==> config.mk <==
export PLATFORM = asap7
export DESIGN_NAME = rst_seq_flat
export DESIGN_NICKNAME = d
export VERILOG_FILES = /design/src/rtl/rst_seq_if.sv /design/src/rtl/rst_seq.sv /design/src/flat_wrapper.sv
export SDC_FILE = /design/constraint.sdc
export NUM_CORES = 1
export LEC_CHECK = 0
export BUFFER_PORTS_ARGS = -buffer_cell BUFx2_ASAP7_75t_R
export CAP_MARGIN = 20
export CORE_MARGIN = 0.5
export CORE_UTILIZATION = 38
export CORNER = TC
export CTS_BUF_LIST = BUFx4_ASAP7_75t_R
export CTS_CLUSTER_DIAMETER = 40
export CTS_CLUSTER_SIZE = 10
export DETAILED_ROUTE_END_ITERATION = 10
export PLACE_DENSITY = 0.69
export SLEW_MARGIN = 10
export SYNTH_ARGS = -nofsm -noshare
export SYNTH_HDL_FRONTEND = slang
export SYNTH_SLANG_ARGS = --single-unit
==> constraint.sdc <==
# times in ps, capacitances in fF
create_clock -name out_clk -period 270 [get_ports out_clk]
set_clock_uncertainty 20 [all_clocks]
set_input_delay 54 -clock out_clk [delete_from_list [all_inputs] [get_ports out_clk]]
set_output_delay 54 -clock out_clk [all_outputs]
set_load 5 [all_outputs]
==> src/rtl/rst_seq_if.sv <==
// Bundle of the bring-up sequencer's status inputs and reset/run outputs.
// The sequencer uses the slave view; whatever drives the status flags uses the master view.
interface rst_seq_if;
  logic       locked;
  logic       pcie_ready_sync;
  logic       xwopen_sync;
  logic       soft_rst_req;
  logic       core_rst;
  logic       run;
  logic       xw_rise;
  logic       xw_fall;
  logic [1:0] state;
  logic [7:0] lock_loss_cnt;

  modport master (
    output locked, pcie_ready_sync, xwopen_sync, soft_rst_req,
    input  core_rst, run, xw_rise, xw_fall, state, lock_loss_cnt
  );

  modport slave (
    input  locked, pcie_ready_sync, xwopen_sync, soft_rst_req,
    output core_rst, run, xw_rise, xw_fall, state, lock_loss_cnt
  );
endinterface

==> src/rtl/rst_seq.sv <==
// Reset and bring-up sequencer for the multiexp datapath (out_clk domain).
// Walks LOCK -> LINK -> HOLD -> RUN, holds core reset for HOLD_CYCLES after
// PLL lock and PCIe link are both up, drops back whenever either is lost,
// qualifies xwopen edges to RUN only, and counts lock-loss events.
module rst_seq #(
  parameter int HOLD_CYCLES = 64
) (
  input  logic      out_clk,
  input  logic      rst,
  rst_seq_if.slave  bus
);

  // Counter only has to reach HOLD_CYCLES-1; one spare value keeps the
  // width rule simple for every legal HOLD_CYCLES, including 1.
  localparam int HW = $clog2(HOLD_CYCLES + 1);
  localparam logic [HW-1:0] HOLD_LAST = HW'(HOLD_CYCLES - 1);

  typedef enum logic [1:0] {
    S_LOCK = 2'd0,
    S_LINK = 2'd1,
    S_HOLD = 2'd2,
    S_RUN  = 2'd3
  } state_t;

  state_t          state_q, state_d;
  logic [HW-1:0]   cnt_q, cnt_d;
  logic [7:0]      loss_q, loss_d;
  logic            core_rst_q, core_rst_d;
  logic            run_q, run_d;
  logic            xw_q, xw_d;
  logic            xw_rise_q, xw_rise_d;
  logic            xw_fall_q, xw_fall_d;
  logic            in_hold_or_run;

  assign in_hold_or_run = (state_q == S_HOLD) || (state_q == S_RUN);

  // Next-state, hold counter and lock-loss counter; earlier branches win.
  always_comb begin
    state_d = state_q;
    cnt_d   = cnt_q;
    loss_d  = loss_q;

    if (!bus.locked && (state_q != S_LOCK)) begin
      // Losing the PLL overrides everything, including soft reset and link loss.
      state_d = S_LOCK;
      if (loss_q != 8'hFF) begin
        loss_d = loss_q + 8'd1;
      end
    end else if ((state_q == S_LOCK) && bus.locked) begin
      state_d = S_LINK;
    end else if (!bus.pcie_ready_sync && in_hold_or_run) begin
      // Link loss beats a simultaneous soft reset request.
      state_d = S_LINK;
    end else if ((state_q == S_LINK) && bus.pcie_ready_sync) begin
      state_d = S_HOLD;
      cnt_d   = '0;
    end else if (bus.soft_rst_req && in_hold_or_run) begin
      // Restart the hold window from zero, even if already mid-HOLD.
      state_d = S_HOLD;
      cnt_d   = '0;
    end else if (state_q == S_HOLD) begin
      if (cnt_q == HOLD_LAST) begin
        state_d = S_RUN;
      end else begin
        cnt_d = cnt_q + HW'(1);
      end
    end
  end

  // Registered outputs are derived from the next state so they change on the
  // same edge as the state register; xwopen edges only count inside RUN.
  always_comb begin
    core_rst_d = (state_d != S_RUN);
    run_d      = (state_d == S_RUN);
    xw_d       = bus.xwopen_sync;
    xw_rise_d  = (state_d == S_RUN) &  bus.xwopen_sync & ~xw_q;
    xw_fall_d  = (state_d == S_RUN) & ~bus.xwopen_sync &  xw_q;
  end

  // State and output registers; rst asserts asynchronously, releases on out_clk.
  always_ff @(posedge out_clk or posedge rst) begin
    if (rst) begin
      state_q    <= S_LOCK;
      cnt_q      <= '0;
      loss_q     <= '0;
      core_rst_q <= 1'b1;
      run_q      <= 1'b0;
      xw_q       <= 1'b0;
      xw_rise_q  <= 1'b0;
      xw_fall_q  <= 1'b0;
    end else begin
      state_q    <= state_d;
      cnt_q      <= cnt_d;
      loss_q     <= loss_d;
      core_rst_q <= core_rst_d;
      run_q      <= run_d;
      xw_q       <= xw_d;
      xw_rise_q  <= xw_rise_d;
      xw_fall_q  <= xw_fall_d;
    end
  end

  assign bus.core_rst      = core_rst_q;
  assign bus.run           = run_q;
  assign bus.xw_rise       = xw_rise_q;
  assign bus.xw_fall       = xw_fall_q;
  assign bus.state         = state_q;
  assign bus.lock_loss_cnt = loss_q;

endmodule

==> src/flat_wrapper.sv <==
// flat-port wrapper written by rule: the top's interface ports become plain ports
module rst_seq_flat 
#(
  parameter int HOLD_CYCLES = 64
)
  (out_clk, rst, bus_locked, bus_pcie_ready_sync, bus_xwopen_sync, bus_soft_rst_req, bus_core_rst, bus_run, bus_xw_rise, bus_xw_fall, bus_state, bus_lock_loss_cnt);
  rst_seq_if bus_i ();
  input  logic out_clk;
  input  logic rst;
  input wire logic [$bits(bus_i.locked)-1:0] bus_locked;
  input wire logic [$bits(bus_i.pcie_ready_sync)-1:0] bus_pcie_ready_sync;
  input wire logic [$bits(bus_i.xwopen_sync)-1:0] bus_xwopen_sync;
  input wire logic [$bits(bus_i.soft_rst_req)-1:0] bus_soft_rst_req;
  output wire logic [$bits(bus_i.core_rst)-1:0] bus_core_rst;
  output wire logic [$bits(bus_i.run)-1:0] bus_run;
  output wire logic [$bits(bus_i.xw_rise)-1:0] bus_xw_rise;
  output wire logic [$bits(bus_i.xw_fall)-1:0] bus_xw_fall;
  output wire logic [$bits(bus_i.state)-1:0] bus_state;
  output wire logic [$bits(bus_i.lock_loss_cnt)-1:0] bus_lock_loss_cnt;
  assign bus_i.locked = bus_locked;
  assign bus_i.pcie_ready_sync = bus_pcie_ready_sync;
  assign bus_i.xwopen_sync = bus_xwopen_sync;
  assign bus_i.soft_rst_req = bus_soft_rst_req;
  assign bus_core_rst = bus_i.core_rst;
  assign bus_run = bus_i.run;
  assign bus_xw_rise = bus_i.xw_rise;
  assign bus_xw_fall = bus_i.xw_fall;
  assign bus_state = bus_i.state;
  assign bus_lock_loss_cnt = bus_i.lock_loss_cnt;
  rst_seq #(.HOLD_CYCLES(HOLD_CYCLES)) u_core (.out_clk(out_clk), .rst(rst), .bus(bus_i));
endmodule
==> asap7_excerpts/config.mk <==
# Some lines of asap7/config.mk
# A value set with ?= is a default, which the design's own settings replace.
export DONT_USE_CELLS          = *x1p*_ASAP7* *xp*_ASAP7*
export DONT_USE_CELLS          += SDF* ICG*
export PLACE_DENSITY ?= 0.60
export MIN_ROUTING_LAYER       ?= M2
export MIN_CLK_ROUTING_LAYER   ?= M4
export MAX_ROUTING_LAYER       ?= M7
==> asap7_excerpts/tech.lef <==
# Some lines of asap7/lef/asap7_tech_1x_201209.lef
LAYER M2
  TYPE ROUTING ;
  DIRECTION HORIZONTAL ;
  WIDTH 0.018 ;
  PITCH 0.045 0.036 ;
END M2
LAYER M3
  TYPE ROUTING ;
  DIRECTION VERTICAL ;
  PITCH 0.036 ;
  WIDTH 0.018 ;
END M3
LAYER M4
  TYPE ROUTING ;
  DIRECTION HORIZONTAL ;
  PITCH 0.048 ;
  WIDTH 0.024 ;
END M4
LAYER M5
  TYPE ROUTING ;
  DIRECTION VERTICAL ;
  PITCH 0.048 ;
  WIDTH 0.024 ;
END M5
LAYER M6
  TYPE ROUTING ;
  DIRECTION HORIZONTAL ;
  PITCH 0.064 ;
  WIDTH 0.032 ;
END M6
LAYER M7
  TYPE ROUTING ;
  DIRECTION VERTICAL ;
  PITCH 0.064 ;
  WIDTH 0.032 ;
  TYPE ROUTING ;
  DIRECTION VERTICAL ;
END M7
# Some lines of asap7/lef/asap7sc7p5t_28_R_1x_220121a.lef
SITE asap7sc7p5t
  CLASS CORE ;
  SIZE 0.054 BY 0.270 ;
END asap7sc7p5t
==> asap7_excerpts/setRC.tcl <==
# Some lines of asap7/setRC.tcl
# Resistance in kohm and capacitance in fF, per um of wire. Final timing uses extracted values instead.
set_layer_rc -layer M2 -resistance 4.62311E-02 -capacitance 1.84542E-01
set_layer_rc -layer M3 -resistance 3.63251E-02 -capacitance 1.53955E-01
set_layer_rc -layer M4 -resistance 2.03083E-02 -capacitance 1.89434E-01
set_layer_rc -layer M5 -resistance 1.93005E-02 -capacitance 1.71593E-01
set_layer_rc -layer M6 -resistance 1.18619E-02 -capacitance 1.76146E-01
set_layer_rc -layer M7 -resistance 1.25311E-02 -capacitance 1.47030E-01
set_wire_rc -signal -resistance 3.23151E-02 -capacitance 1.73323E-01
set_wire_rc -clock -resistance 5.13971E-02 -capacitance 1.44549E-01
==> asap7_excerpts/cells.lib <==
/* Parts of the Liberty data used for synthesis and timing (excerpt, values as in the source).
   Cells: for some kinds of gate, the type with the most instances after synthesis of the first run.
   It also covers part of the worst setup path after layout of the first run. Delay tables are given
   for some arcs of that path. All files have the units and conditions of the first. Other cells,
   attributes and tables are omitted. */
/* asap7/lib/NLDM/asap7sc7p5t_AO_RVT_TT_nldm_211120.lib.gz */
library (asap7sc7p5t_AO_RVT_TT_nldm_211120) {
  delay_model : table_lookup;
  capacitive_load_unit (1,ff);
  leakage_power_unit : "1pW";
  time_unit : "1ps";
  voltage_unit : "1V";
  nom_temperature : 25;
  nom_voltage : 0.7;
  operating_conditions (PVT_0P7V_25C) {
    process : 1;
    temperature : 25;
    voltage : 0.7;
  }
  cell (AOI21x1_ASAP7_75t_R) {
    area : 0.11664;
    leakage_power () {
      value : 126.959;
    }
    pin (Y) {
      direction : output;
      function : "(!A1 * !B) + (!A2 * !B)";
    }
    pin (A1) {
      direction : input;
      capacitance : 1.11252;
    }
    pin (A2) {
      direction : input;
      capacitance : 0.963289;
    }
    pin (B) {
      direction : input;
      capacitance : 1.13437;
    }
  }
}
/* asap7/lib/NLDM/asap7sc7p5t_INVBUF_RVT_TT_nldm_220122.lib.gz */
library (asap7sc7p5t_INVBUF_RVT_TT_nldm_211120) {
  lu_table_template (delay_template_7x7_x1) {
    variable_1 : input_net_transition;
    variable_2 : total_output_net_capacitance;
  }
  cell (INVx1_ASAP7_75t_R) {
    area : 0.04374;
    leakage_power () {
      value : 51.1588;
    }
    pin (Y) {
      direction : output;
      function : "!A";
    }
    pin (A) {
      direction : input;
      capacitance : 0.619928;
    }
  }
  cell (INVx6_ASAP7_75t_R) {
    area : 0.11664;
    pin (Y) {
      direction : output;
      function : "!A";
      timing () {
        related_pin : "A";
        timing_sense : negative_unate;
        timing_type : combinational;
        cell_rise (delay_template_7x7_x1) {
          index_1 ("5, 10, 20, 40, 80, 160, 320");
          index_2 ("5.76, 11.52, 23.04, 46.08, 92.16, 184.32, 368.64");
          values ( \
            "7.6711, 11.603, 19.3483, 34.7447, 65.5545, 127.194, 250.421", \
            "9.53525, 13.4342, 21.1629, 36.5832, 67.4061, 128.939, 252.184", \
            "12.6904, 17.1762, 24.9473, 40.4207, 71.2218, 132.832, 255.929", \
            "17.0422, 23.2415, 32.4555, 47.887, 78.5252, 139.948, 262.974", \
            "22.972, 31.4833, 44.2382, 62.9308, 93.7836, 155.129, 277.647", \
            "30.9407, 42.7202, 60.4771, 86.5164, 124.221, 185.92, 308.812", \
            "42.0196, 58.287, 82.8681, 118.309, 170.799, 245.667, 369.891" \
          );
        }
      }
    }
    pin (A) {
      direction : input;
      capacitance : 3.48244;
    }
  }
}
/* asap7/lib/NLDM/asap7sc7p5t_OA_RVT_TT_nldm_211120.lib.gz */
library (asap7sc7p5t_OA_RVT_TT_nldm_211120) {
  lu_table_template (delay_template_7x7_x1) {
    variable_1 : input_net_transition;
    variable_2 : total_output_net_capacitance;
  }
  cell (OA31x2_ASAP7_75t_R) {
    area : 0.2187;
    pin (Y) {
      direction : output;
      function : "(A1 * B1) + (A2 * B1) + (A3 * B1)";
      timing () {
        related_pin : "A3";
        timing_sense : positive_unate;
        timing_type : combinational;
        cell_fall (delay_template_7x7_x1) {
          index_1 ("5, 10, 20, 40, 80, 160, 320");
          index_2 ("1.44, 2.88, 5.76, 11.52, 23.04, 46.08, 92.16");
          values ( \
            "23.706, 27.2426, 33.0449, 43.1883, 62.2422, 99.7718, 174.616", \
            "24.9254, 28.4735, 34.2911, 44.4402, 63.5191, 101.043, 175.896", \
            "27.7707, 31.3022, 37.1234, 47.2792, 66.3604, 103.889, 178.741", \
            "32.913, 36.5482, 42.4222, 52.6287, 71.7143, 109.238, 184.094", \
            "39.8161, 43.4719, 49.5325, 60.0361, 79.4489, 116.975, 191.829", \
            "49.0869, 53.0753, 59.3428, 69.8973, 89.2849, 127.247, 202.304", \
            "60.6513, 65.1446, 71.8343, 82.6539, 102.14, 139.596, 214.639" \
          );
        }
      }
    }
    pin (A1) {
      direction : input;
      capacitance : 0.881756;
    }
    pin (A2) {
      direction : input;
      capacitance : 0.886317;
    }
    pin (A3) {
      direction : input;
      capacitance : 1.06364;
    }
    pin (B1) {
      direction : input;
      capacitance : 0.5018;
    }
  }
}
/* asap7/lib/NLDM/asap7sc7p5t_SEQ_RVT_TT_nldm_220123.lib */
library (asap7sc7p5t_SEQ_RVT_TT_nldm_220123) {
  cell (DFFASRHQNx1_ASAP7_75t_R) {
    area : 0.37908;
    leakage_power () {
      value : 288.555;
    }
    pin (QN) {
      direction : output;
      function : "IQN";
    }
    pin (CLK) {
      direction : input;
      capacitance : 0.462899;
    }
    pin (D) {
      direction : input;
      capacitance : 0.561679;
    }
    pin (RESETN) {
      direction : input;
      capacitance : 0.73979;
    }
    pin (SETN) {
      direction : input;
      capacitance : 1.07945;
    }
    ff (IQN,IQNN) {
      clear : "!SETN";
      clocked_on : "CLK";
      next_state : "!D";
      preset : "!RESETN";
    }
  }
}
/* asap7/lib/NLDM/asap7sc7p5t_SIMPLE_RVT_TT_nldm_211120.lib.gz */
library (asap7sc7p5t_SIMPLE_RVT_TT_nldm_211120) {
  lu_table_template (delay_template_7x7_x1) {
    variable_1 : input_net_transition;
    variable_2 : total_output_net_capacitance;
  }
  cell (AND2x2_ASAP7_75t_R) {
    area : 0.08748;
    leakage_power () {
      value : 149.786;
    }
    pin (Y) {
      direction : output;
      function : "(A * B)";
    }
    pin (A) {
      direction : input;
      capacitance : 0.483326;
    }
    pin (B) {
      direction : input;
      capacitance : 0.526322;
    }
  }
  cell (OR5x2_ASAP7_75t_R) {
    area : 0.13122;
    pin (Y) {
      direction : output;
      function : "(A) + (B) + (C) + (D) + (E)";
      timing () {
        related_pin : "C";
        timing_sense : positive_unate;
        timing_type : combinational;
        cell_fall (delay_template_7x7_x1) {
          index_1 ("5, 10, 20, 40, 80, 160, 320");
          index_2 ("1.44, 2.88, 5.76, 11.52, 23.04, 46.08, 92.16");
          values ( \
            "53.2552, 58.4518, 66.5932, 79.506, 101.259, 140.421, 215.876", \
            "54.3996, 59.6057, 67.7234, 80.67, 102.407, 141.558, 217.028", \
            "56.4595, 61.6536, 69.7851, 82.7386, 104.453, 143.644, 219.075", \
            "60.275, 65.476, 73.6096, 86.5633, 108.294, 147.463, 222.909", \
            "67.45, 72.6441, 80.8973, 93.8941, 115.574, 154.689, 230.117", \
            "78.4742, 83.9434, 92.4244, 105.734, 127.87, 167.446, 242.964", \
            "95.5732, 101.402, 110.337, 124.062, 146.589, 186.541, 262.612" \
          );
        }
      }
    }
    pin (A) {
      direction : input;
      capacitance : 0.517105;
    }
    pin (B) {
      direction : input;
      capacitance : 0.469478;
    }
    pin (C) {
      direction : input;
      capacitance : 0.467634;
    }
    pin (D) {
      direction : input;
      capacitance : 0.469152;
    }
    pin (E) {
      direction : input;
      capacitance : 0.506193;
    }
  }
  cell (XNOR2x2_ASAP7_75t_R) {
    area : 0.16038;
    leakage_power () {
      value : 236.537;
    }
    pin (Y) {
      direction : output;
      function : "(A * B) + (!A * !B)";
    }
    pin (A) {
      direction : input;
      capacitance : 0.972655;
    }
    pin (B) {
      direction : input;
      capacitance : 0.940348;
    }
  }
}
**The excerpt's cells in the synthesized netlist of the first run**

Cells by type:

| cell | number | area (µm²) |
|---|---|---|
| INVx1 | 25 | 1.094 |
| DFFASRHQNx1 | 22 | 8.340 |
| AND2x2 | 7 | 0.612 |
| AOI21x1 | 5 | 0.583 |
| XNOR2x2 | 4 | 0.642 |
| OA31x2 | 1 | 0.219 |
| OR5x2 | 1 | 0.131 |
| INVx6 | 1 | 0.117 |
| types not in the excerpt (21) | 45 | 4.753 |
| total | 111 | 16.490 |

**Cell delays on the worst setup path of the routed design of the first run**

With extracted wires. A load is pins plus wire; the timer also models wire resistance, so a delay can differ from the table's value at that load.

- Path type: register to register
- Launch clock arrival: 51.9 ps

Arcs:

| cell | pins | edges | wire delay to the input (ps) | input transition (ps) | load capacitance (fF) | cell delay (ps) |
|---|---|---|---|---|---|---|
| DFFASRHQNx1 | CLK -> QN | rise -> fall | 0.0 | 23.6 | 1.62 | 65.3 |
| OR5x2 | C -> Y | fall -> fall | 0.1 | 29.1 | 2.02 | 60.2 |
| OA31x2 | A3 -> Y | fall -> fall | 0.2 | 22.1 | 1.96 | 29.5 |
| OR3x2 | B -> Y | fall -> fall | 0.2 | 15.5 | 5.44 | 46.6 |
| INVx6 | A -> Y | fall -> rise | 0.3 | 29.0 | 1.49 | 10.7 |
| AND3x2 | B -> Y | rise -> rise | 0.1 | 10.6 | 0.69 | 27.0 |

- Data arrival time: 292.2 ps
- Data required time: 287.4 ps
- Slack: -4.8 ps

==> results.py, run 1 <==
metrics = {
    "detailed_routing": {
        "via_per_inst": 5.46,
        "vias": 1213,
        "drc_errors": 0,
        "wl_per_cell_um": 1.33,
        "dr.pass1.iters": 3,
        "drtAntennaViolNets": 0,
        "first_iter_violations": 32,
        "totalWireLength_um": 295,
    },
    "logic_synthesis": {
        "yosys.area.top_type": "DFFASRHQNx1",
        "synth_area_leaders": "DFFASRHQNx1 51%, INVx1 6.6%, XNOR2x2 3.9%",
        "yosysWarnings": 1,
        "ys_ff_latch": 22,
        "synth_top_area_frac": 0.506,
        "syn_area_sq_um": 16.5,
        "synth_area_per_cell_sq_um": 0.149,
        "post_synth_num_cell_types": 29,
        "syn_inst": 111,
        "yosysSeqAreaShare": 0.506,
    },
    "floorplanning": {
        "dieArea_sq_um": 57.6,
        "core-area_sq_um": 42.3,
        "io_pins": 20,
        "start_util": 0.389,
        "die_w_um": 7.59,
        "rows": 24,
        "die_y_um": 7.59,
    },
    "layout": {
        "syn_to_final_growth_pct": 34.8,
        "diodes": 0,
        "instances_no_fill": 222,
        "drive_above_1_share": 0.379,
        "nets": 181,
    },
    "sta": {
        "final-max-slew-violation-count": 0,
        "min_period_over_period": 1.02,
        "finalSetupTns_ps": -20.9,
        "tightest_slew_ps": 84.0,
        "relSlewSlack": 0.738,
        "fin_crit_ps": 275,
        "hold_violations": 0,
        "setup_viol": 5,
        "grt_setup_unrepaired": "true",
        "max_freq_mhz": 3640,
        "fin_ws_ps": -4.81,
    },
    "clock_tree": {
        "htreeDepth": 1,
        "clockBufferDepth": 2,
        "numClockSinks": 22,
        "cts_tree": "done",
        "clk_pin_slew_ps": 25,
        "root_buffer": "BUFx4",
        "clk_latency_ps": 53,
        "cts_buffers": 3,
    },
    "job": {
        "drv_cap": 0,
    },
    "run_status": {
        "violations": "setup timing",
        "outcome": "complete, but fails checks",
    },
    "critical_path": {
        "cp.required_ps": 287,
        "endpoint_kind": "flop",
        "cp.arrival_ps": 292,
        "critPathLaunchType": "flop",
        "crit_type": "reg -> reg",
        "worstPathMaxFanout": 3,
    },
    "power": {
        "vdd_ir_drop_max_mv": 3.42,
        "p_int_uw": 225,
        "switching_power_uw": 142,
        "p_leak_nw": 15.6,
        "power_per_cell_area_nw_per_um2": 16500,
        "power_frac_clock": 0.141,
        "p_seq_frac": 0.346,
        "combinationalPowerShare": 0.513,
        "total_power_uw": 366,
        "swShare": 0.387,
    },
    "place": {
        "placedCellCount": 212,
        "pre_cts_ws_ps": -7.38,
        "gp_congestion": 0.481,
        "numPortBuffers": 19,
        "dpl.hpwl_um": 235,
    },
    "grt": {
        "globalRouteOverflowTotal": 0,
        "grt_max_degree": 14,
        "grt.total_usage": 0.0679,
        "grt_pass1_vias": 1175,
        "grt_pass1_wl_um": 503,
    },
    "hold_path": {
        "min_path_type": "in -> reg",
    },
}
-- critical path, stage by stage (launching register included) --
cell	delay, ps
DFFASRHQNx1	65
OR5x2	60
OA31x2	30
OR3x2	47
INVx6	11
AND3x2	27
-- cell families after synthesis --
group                     count (synthesis)  share of synthesized area
xor gates and xnor gates                  4                     0.0389
buffers and inverters                    28                     0.0866
and+or+nand+nor                          34                      0.202
DFF                                      22                      0.506
AOI/OAI and AO/OA                        22                      0.164
other                                     1                    0.00265
-- sequential cells by signal, summed over array words and instances (netlist names) --
signal	cells
u_core.cnt_q	7
u_core.bus.xw_rise	1
u_core.bus.run	1
u_core.bus.core_rst	1
u_core.bus.state	2
u_core.bus.lock_loss_cnt	8
u_core.xw_q	1
u_core.bus.xw_fall	1
-- power by group through the flow --
stage | clock, mW | combinational (mW) | sequential (mW)
finish | 0.0517 | 0.188 | 0.127
global route | 0.0545 | 0.196 | 0.128
CTS | 0.0525 | 0.189 | 0.127
detailed placement | 0 | 0.184 | 0.130
global placement | 0 | 0.181 | 0.130
floorplan | 0 | 0.109 | 0.139
-- through the flow --
stage                     instance area [sq um]  hold WS (ps)   util
after global routing                       22.2         0.274  0.525
after detailed placement                   21.3          39.6  0.504
after global placement                     21.3          38.0  0.504
final                                      22.2         0.578  0.525
after CTS                                  22.2         0.303  0.525
after floorplan                            17.4          23.6      -
-- cell usage after synthesis (all sizes together) --
| cell type | instances |
|---|---|
| AND2 | 7 |
| AND3 | 6 |
| AND4 | 1 |
| AND5 | 2 |
| AO21 | 3 |
| AO22 | 1 |
| AO221 | 4 |
| AO32 | 1 |
| AOI21 | 5 |
| AOI22 | 1 |
| BUF | 2 |
| DFFASRHQN | 22 |
| INV | 26 |
| NAND2 | 4 |
| NOR2 | 4 |
| NOR3 | 2 |
| OA21 | 3 |
| OA211 | 2 |
| OA31 | 1 |
| OAI21 | 1 |
| OR3 | 4 |
| OR4 | 1 |
| OR5 | 3 |
| TIEHI | 1 |
| XNOR2 | 4 |
-- placed cells by master (no fill, tap or decap) --
master and n:
INVx1 25, DFFASRHQNx1 22, TIEHIx1 22, BUFx2 21, BUFx3 18, AND2x2 7
AND3x1 5, AOI21x1 5, NAND2x1 4, AO221x1 4, NOR2x1 4, XNOR2x2 4
AO21x1 3, OR3x1 3, OA21x2 3, BUFx4 3, OA211x2 2, NOR3x1 2
AND5x1 2, OR5x1 2, OR5x2 1, OA31x2 1, AO22x1 1, OAI21x1 1
AOI22x1 1, AND4x2 1, AO32x1 1, OR4x1 1, OR3x2 1, INVx6 1
AND3x2 1, INVx3 1, BUFx6f 1
-- path summary, 6_finish.rpt --
path	from	end	slack, ps	cells after the start
worst max-delay path	u_core.cnt_q[3]$_DFFE_PP0P_	u_core.bus.xw_rise$_DFF_PP0_	-5	5
worst min-delay path	bus_xwopen_sync	u_core.xw_q$_DFF_PP0_	0.6	2
worst max register to register	u_core.cnt_q[3]$_DFFE_PP0P_	u_core.bus.xw_rise$_DFF_PP0_	-5	5
worst min register to register	u_core.xw_q$_DFF_PP0_	u_core.bus.xw_fall$_DFF_PP0_	37	1
max in group asynchronous	rst	u_core.bus.lock_loss_cnt[5]$_DFFE_PP0P_	148	4
min in group asynchronous	rst	u_core.xw_q$_DFF_PP0_	10	3
-- metal layers --
layer / track usage / vias to the layer above / wire length [um]
M1: - / 475 / -
M2: 0.142 / 666 / 107
M3: 0.151 / 63 / 157
M4: 0.0167 / 9 / 24
M5: 0.0175 / 0 / 6
M6: 0 / 0 / 0
M7: 0 / - / 0
-- layout make-up --
type,instances,area [sq um]
fill,227,20.1
sequential,22,8.34
multi-input combinational,60,6.69
timing repair buffer,40,3.25
tap,48,1.40
inverter,26,1.21
tie,22,0.962
clock buffer,3,0.306
clock inverter,1,0.0729
-- timing repair --
action                                 4_1_cts  5_1_grt
setup endpoints to repair                    7        7
setup buffers                                4        0
hold buffers                                 2        0
endpoints found under the hold margin       10        0
gates cloned                                 0        0
pin swaps                                    0        1
resized for setup                            1        0
Note: power is estimated with default switching activity, not from simulation.
==> run 2: changes to the inputs <==
==> constraint.sdc (replaced) <==
# times in ps, capacitances in fF
create_clock -name out_clk -period 270 [get_ports out_clk]
set_clock_uncertainty 20 [all_clocks]
set_input_delay 40.5 -clock out_clk [delete_from_list [all_inputs] [get_ports out_clk]]
set_output_delay 40.5 -clock out_clk [all_outputs]
set_load 5 [all_outputs]
==> run 2 against run 1 <==
Against the previous run:
- the flow still finishes with violations (setup timing)
- clock power about the same
- final cell count grew 2.3%
- combinational power is essentially flat
- clock-buffer cell count unchanged
- critical endpoint unchanged
- largest cell class unchanged
==> results.py, run 2 (synthesized netlist as in run 1, its figures left out) <==
metrics = {
    "run_status": {
        "outcome": "complete, but fails checks",
        "violations": "setup timing",
    },
    "floorplanning": {
        "start_util": 0.389,
        "core-area_sq_um": 42.3,
        "die_w_um": 7.59,
        "io_pins": 20,
        "die_y_um": 7.59,
        "rows": 24,
        "dieArea_sq_um": 57.6,
    },
    "critical_path": {
        "crit_type": "reg -> reg",
        "cp.arrival_ps": 292,
        "crit_chain": "OR5x2 -> OA31x2 -> OR3x2 -> INVx6 -> AND3x2",
        "worstPathMaxFanout": 3,
        "cp.required_ps": 287,
        "slowest_delay_ps": 65,
        "crit_slowest_cell": "DFFASRHQNx1",
        "critPathLaunchType": "flop",
        "endpoint_kind": "flop",
    },
    "sta": {
        "grt_setup_unrepaired": "true",
        "fin_ws_ps": -4.95,
        "final-max-slew-violation-count": 0,
        "min_period_over_period": 1.02,
        "hold_violations": 0,
        "setup_viol": 5,
        "fin_crit_ps": 275,
        "relSlewSlack": 0.741,
        "finalSetupTns_ps": -23.2,
        "max_freq_mhz": 3640,
        "tightest_slew_ps": 83.0,
    },
    "detailed_routing": {
        "routedLengthm2_um": 107,
        "via_per_inst": 5.41,
        "drc_errors": 0,
        "dr_wl_m4_um": 21,
        "drtAntennaViolNets": 0,
        "wl_per_cell_um": 1.29,
        "first_iter_violations": 27,
        "vias": 1229,
        "totalWireLength_um": 292,
        "routed-wl-m3_um": 158,
        "dr.pass1.iters": 4,
    },
    "power": {
        "vdd_ir_drop_max_mv": 3.36,
        "p_leak_nw": 16.0,
        "power_per_cell_area_nw_per_um2": 16200,
        "total_power_uw": 367,
    },
    "layout": {
        "final_common_cell": "BUFx2",
        "diodes": 0,
        "largest_reg_flops": 8,
        "drive_above_1_share": 0.397,
        "nets": 186,
        "final_cell_mix": "26 x BUFx2, 25 x INVx1, 22 x DFFASRHQNx1, 22 x TIEHIx1, 18 x BUFx3",
        "final_core_util": 0.534,
        "syn_to_final_growth_pct": 37.0,
        "fin_area_sq_um": 22.6,
    },
    "clock_tree": {
        "htreeDepth": 1,
        "cts_buffers": 3,
        "clockBufferDepth": 2,
        "numClockSinks": 22,
        "clk_latency_ps": 53,
        "root_buffer": "BUFx4",
        "clk_pin_slew_ps": 25,
        "cts_tree": "done",
    },
    "grt": {
        "grt.total_usage": 0.0678,
        "grt_max_degree": 14,
        "grt_pass1_wl_um": 504,
        "globalRouteOverflowTotal": 0,
        "grt_pass1_vias": 1195,
    },
    "place": {
        "placed_cell_area_sq_um": 21.3,
        "dpl.hpwl_um": 235,
        "gp_congestion": 0.481,
        "pre_cts_ws_ps": -7.38,
        "numPortBuffers": 19,
    },
    "job": {
        "drv_cap": 0,
    },
    "hold_path": {
        "min_path_type": "in -> reg",
    },
}
==> run 2: timing repair <==
item,4_1_cts,5_1_grt
resized for setup,1,0
setup buffers,4,0
setup endpoints to repair,6,8
endpoints found under the hold margin,13,0
pin swaps,1,2
hold buffers,7,0
==> run 2: final cells by class <==
class / count / area [sq um]
multi-input combinational: 60 / 6.69
inverter: 26 / 1.21
sequential: 22 / 8.34
fill: 232 / 19.7
clock inverter: 1 / 0.0729
timing repair buffer: 45 / 3.62
clock buffer: 3 / 0.306
tie: 22 / 0.962
tap: 48 / 1.40
==> run 2: metrics by stage <==
| step | hold WS, ps | std cells |
|---|---|---|
| after floorplan | 10.1 | 132 |
| after detailed placement | 30.9 | 212 |
| after CTS | 0.387 | 227 |
| after global routing | 0.150 | 227 |
| after global placement | 30.3 | 212 |
| final | 0.126 | 227 |
==> run 2: layer usage <==
layer,vias to the layer above,GRT usage,share of wire
M1,485,-,-
M2,676,0.140,0.37
M3,59,0.154,0.54
M6,0,0,0
M7,-,0,0
M4,9,0.0167,0.072
M5,0,0.0160,0.014
==> run 2: final timing paths <==
path / cells past startpoint / startpoint / slack (ps) / end
max: 5 / u_core.cnt_q[3]$_DFFE_PP0P_ / -5 / u_core.bus.xw_rise$_DFF_PP0_
min: 3 / bus_xwopen_sync / 0.1 / u_core.bus.xw_rise$_DFF_PP0_
max reg2reg: 5 / u_core.cnt_q[3]$_DFFE_PP0P_ / -5 / u_core.bus.xw_rise$_DFF_PP0_
min reg2reg: 1 / u_core.xw_q$_DFF_PP0_ / 37 / u_core.bus.xw_fall$_DFF_PP0_
max in group asynchronous: 5 / rst / 145 / u_core.bus.lock_loss_cnt[5]$_DFFE_PP0P_
min in group asynchronous: 4 / rst / 14 / u_core.xw_q$_DFF_PP0_
==> run 2: power breakdown <==
group          internal (mW)  total [mW]  switching (mW)
registers              0.113       0.127          0.0142
logic                 0.0908       0.188          0.0976
clock network         0.0218      0.0518          0.0300
==> run 2: worst max-delay path, delay by kind of cell (launching register included) <==
family	cells	cell delay, ps
flip-flops	1	65
buffers and inverters	1	11
AND/OR/NAND/NOR	3	134
AO/OA/AOI/OAI	1	29
==> run 3: changes to the inputs <==
Settings changed: RECOVER_POWER from default to 25.
==> run 3 against run 2 <==
Against the previous run:
- sequential cell count unchanged
- hold slack unchanged
- sequential share of layout area about the same
- first-iteration DRC count did not move
- the flow still finishes with violations (setup timing)
- critical path depth unchanged
- worst setup slack stayed put
- via count did not move
==> results.py, run 3 (synthesized netlist as in run 1, its figures left out) <==
metrics = {
    "run_status": {
        "outcome": "complete, but fails checks",
        "violations": "setup timing",
    },
    "job": {
        "drv_cap": 0,
    },
    "layout": {
        "largest_reg_flops": 8,
        "n_fill_cell": 233,
        "syn_to_final_growth_pct": 37.0,
        "diodes": 0,
        "final_core_util": 0.533,
        "final_common_cell": "BUFx2",
        "final_cell_mix": "27 x BUFx2, 25 x INVx1, 22 x DFFASRHQNx1, 22 x TIEHIx1, 17 x BUFx3",
        "multiInputGateArea_sq_um": 6.69,
        "drive_above_1_share": 0.397,
        "regArea_sq_um": 8.34,
        "nets": 186,
    },
    "sta": {
        "max_freq_mhz": 3640,
        "tightest_slew_ps": 82.1,
        "relSlewSlack": 0.744,
        "min_period_over_period": 1.02,
        "setup_viol": 5,
        "fin_crit_ps": 275,
        "final-max-slew-violation-count": 0,
        "hold_violations": 0,
        "grt_setup_unrepaired": "true",
        "fin_ws_ps": -4.95,
    },
    "floorplanning": {
        "die_y_um": 7.59,
        "core-area_sq_um": 42.3,
        "io_pins": 20,
        "rows": 24,
        "die_w_um": 7.59,
        "dieArea_sq_um": 57.6,
        "start_util": 0.389,
    },
    "grt": {
        "grt_pass1_wl_um": 504,
        "grt_pass1_vias": 1195,
        "globalRouteOverflowTotal": 0,
        "grt.busiest_layer": "M3",
        "gr-usage-m3": 0.154,
        "grt.m2_usage": 0.140,
        "grt.total_usage": 0.0678,
        "use_m4": 0.0167,
        "grt_max_degree": 14,
    },
    "critical_path": {
        "endpoint_kind": "flop",
        "slowest_delay_ps": 65,
        "critPathLaunchType": "flop",
        "crit_chain": "OR5x2 -> OA31x2 -> OR3x2 -> INVx6 -> AND3x2",
        "worstPathMaxFanout": 3,
        "crit_slowest_cell": "DFFASRHQNx1",
        "cp.required_ps": 287,
        "cp.arrival_ps": 292,
        "crit_type": "reg -> reg",
    },
    "detailed_routing": {
        "drtAntennaViolNets": 0,
        "wl_per_cell_um": 1.29,
        "vias": 1229,
        "dr.pass1.iters": 4,
        "via_per_inst": 5.41,
        "drc_errors": 0,
        "totalWireLength_um": 292,
        "first_iter_violations": 27,
    },
    "clock_tree": {
        "root_buffer": "BUFx4",
        "clk_pin_slew_ps": 25,
        "clockBufferDepth": 2,
        "cts_tree": "done",
        "htreeDepth": 1,
        "numClockSinks": 22,
        "clk_latency_ps": 53,
        "cts_buffers": 3,
    },
    "hold_path": {
        "min_path_type": "in -> reg",
    },
    "power": {
        "p_leak_nw": 16.0,
        "power_per_cell_area_nw_per_um2": 16300,
        "vdd_ir_drop_max_mv": 3.36,
    },
    "place": {
        "gp_congestion": 0.481,
        "numPortBuffers": 19,
        "pre_cts_ws_ps": -7.38,
        "dpl.hpwl_um": 235,
    },
}
-- run 3: cell types whose count changed in the layout (fill, tap and decap cells not counted) --
cell   delta
BUFx2     +1
BUFx3     -1
-- run 3: what timing repair did --
item / CTS / global route
setup endpoints to repair: 6 / 8
setup buffers: 4 / 0
hold buffers: 7 / 0
hold endpoints to repair: 13 / 0
pin swaps: 1 / 2
gates resized for setup: 1 / 0
-- run 3: critical path: cells and delay by family, from the launching register on --
family                 cells  cell delay [ps]
AO/OA/AOI/OAI              1               29
buffers and inverters      1               11
flip-flops                 1               65
AND/OR/NAND/NOR            3              134
-- run 3: cell type report --
type / instances / area share
Tie cell: 22 / 0.0426
Multi-Input combinational cell: 60 / 0.296
Sequential cell: 22 / 0.369
Timing Repair Buffer: 45 / 0.159
Clock buffer: 3 / 0.0136
Tap cell: 48 / 0.0620
Inverter: 26 / 0.0536
Clock inverter: 1 / 0.00323
-- run 3: power breakdown --
group / total, mW / switching [mW] / internal [mW]
clock network: 0.0518 / 0.0300 / 0.0218
logic: 0.188 / 0.0976 / 0.0908
registers: 0.127 / 0.0142 / 0.113
total: 0.367 / 0.142 / 0.225
-- run 3: metrics by stage --
stage	total power, mW	hold slack (ps)	cell area (sq um)	setup TNS (ps)	instances
finish	0.367	0.126	22.6	-23.2	227
global route	0.379	0.150	22.6	-61.3	227
CTS	0.369	0.387	22.6	-16.1	227
detailed placement	0.314	30.9	21.3	-22.0	212
global placement	0.311	30.3	21.3	-2.12	212
floorplan	0.249	10.1	17.4	-70.7	132
-- run 3: path summary, 6_finish.rpt --
| kind | start | end | slack, ps | cells after the start |
|---|---|---|---|---|
| setup reg to reg | u_core.cnt_q[3]$_DFFE_PP0P_ | u_core.bus.xw_rise$_DFF_PP0_ | -5 | 5 |
| min in group asynchronous | rst | u_core.xw_q$_DFF_PP0_ | 13 | 4 |
| hold reg to reg | u_core.xw_q$_DFF_PP0_ | u_core.bus.xw_fall$_DFF_PP0_ | 37 | 1 |
| setup / recovery | u_core.cnt_q[3]$_DFFE_PP0P_ | u_core.bus.xw_rise$_DFF_PP0_ | -5 | 5 |
| max in group asynchronous | rst | u_core.bus.lock_loss_cnt[5]$_DFFE_PP0P_ | 137 | 5 |
| hold / removal | bus_xwopen_sync | u_core.bus.xw_rise$_DFF_PP0_ | 0.1 | 3 |
-- run 3: metal layers --
layer,vias up,routed length (um),share of wire
M1,485,-,-
M2,676,108,0.37
M3,59,158,0.54
M4,9,21,0.072
M5,0,4,0.014
M6,0,0,0
M7,-,0,0
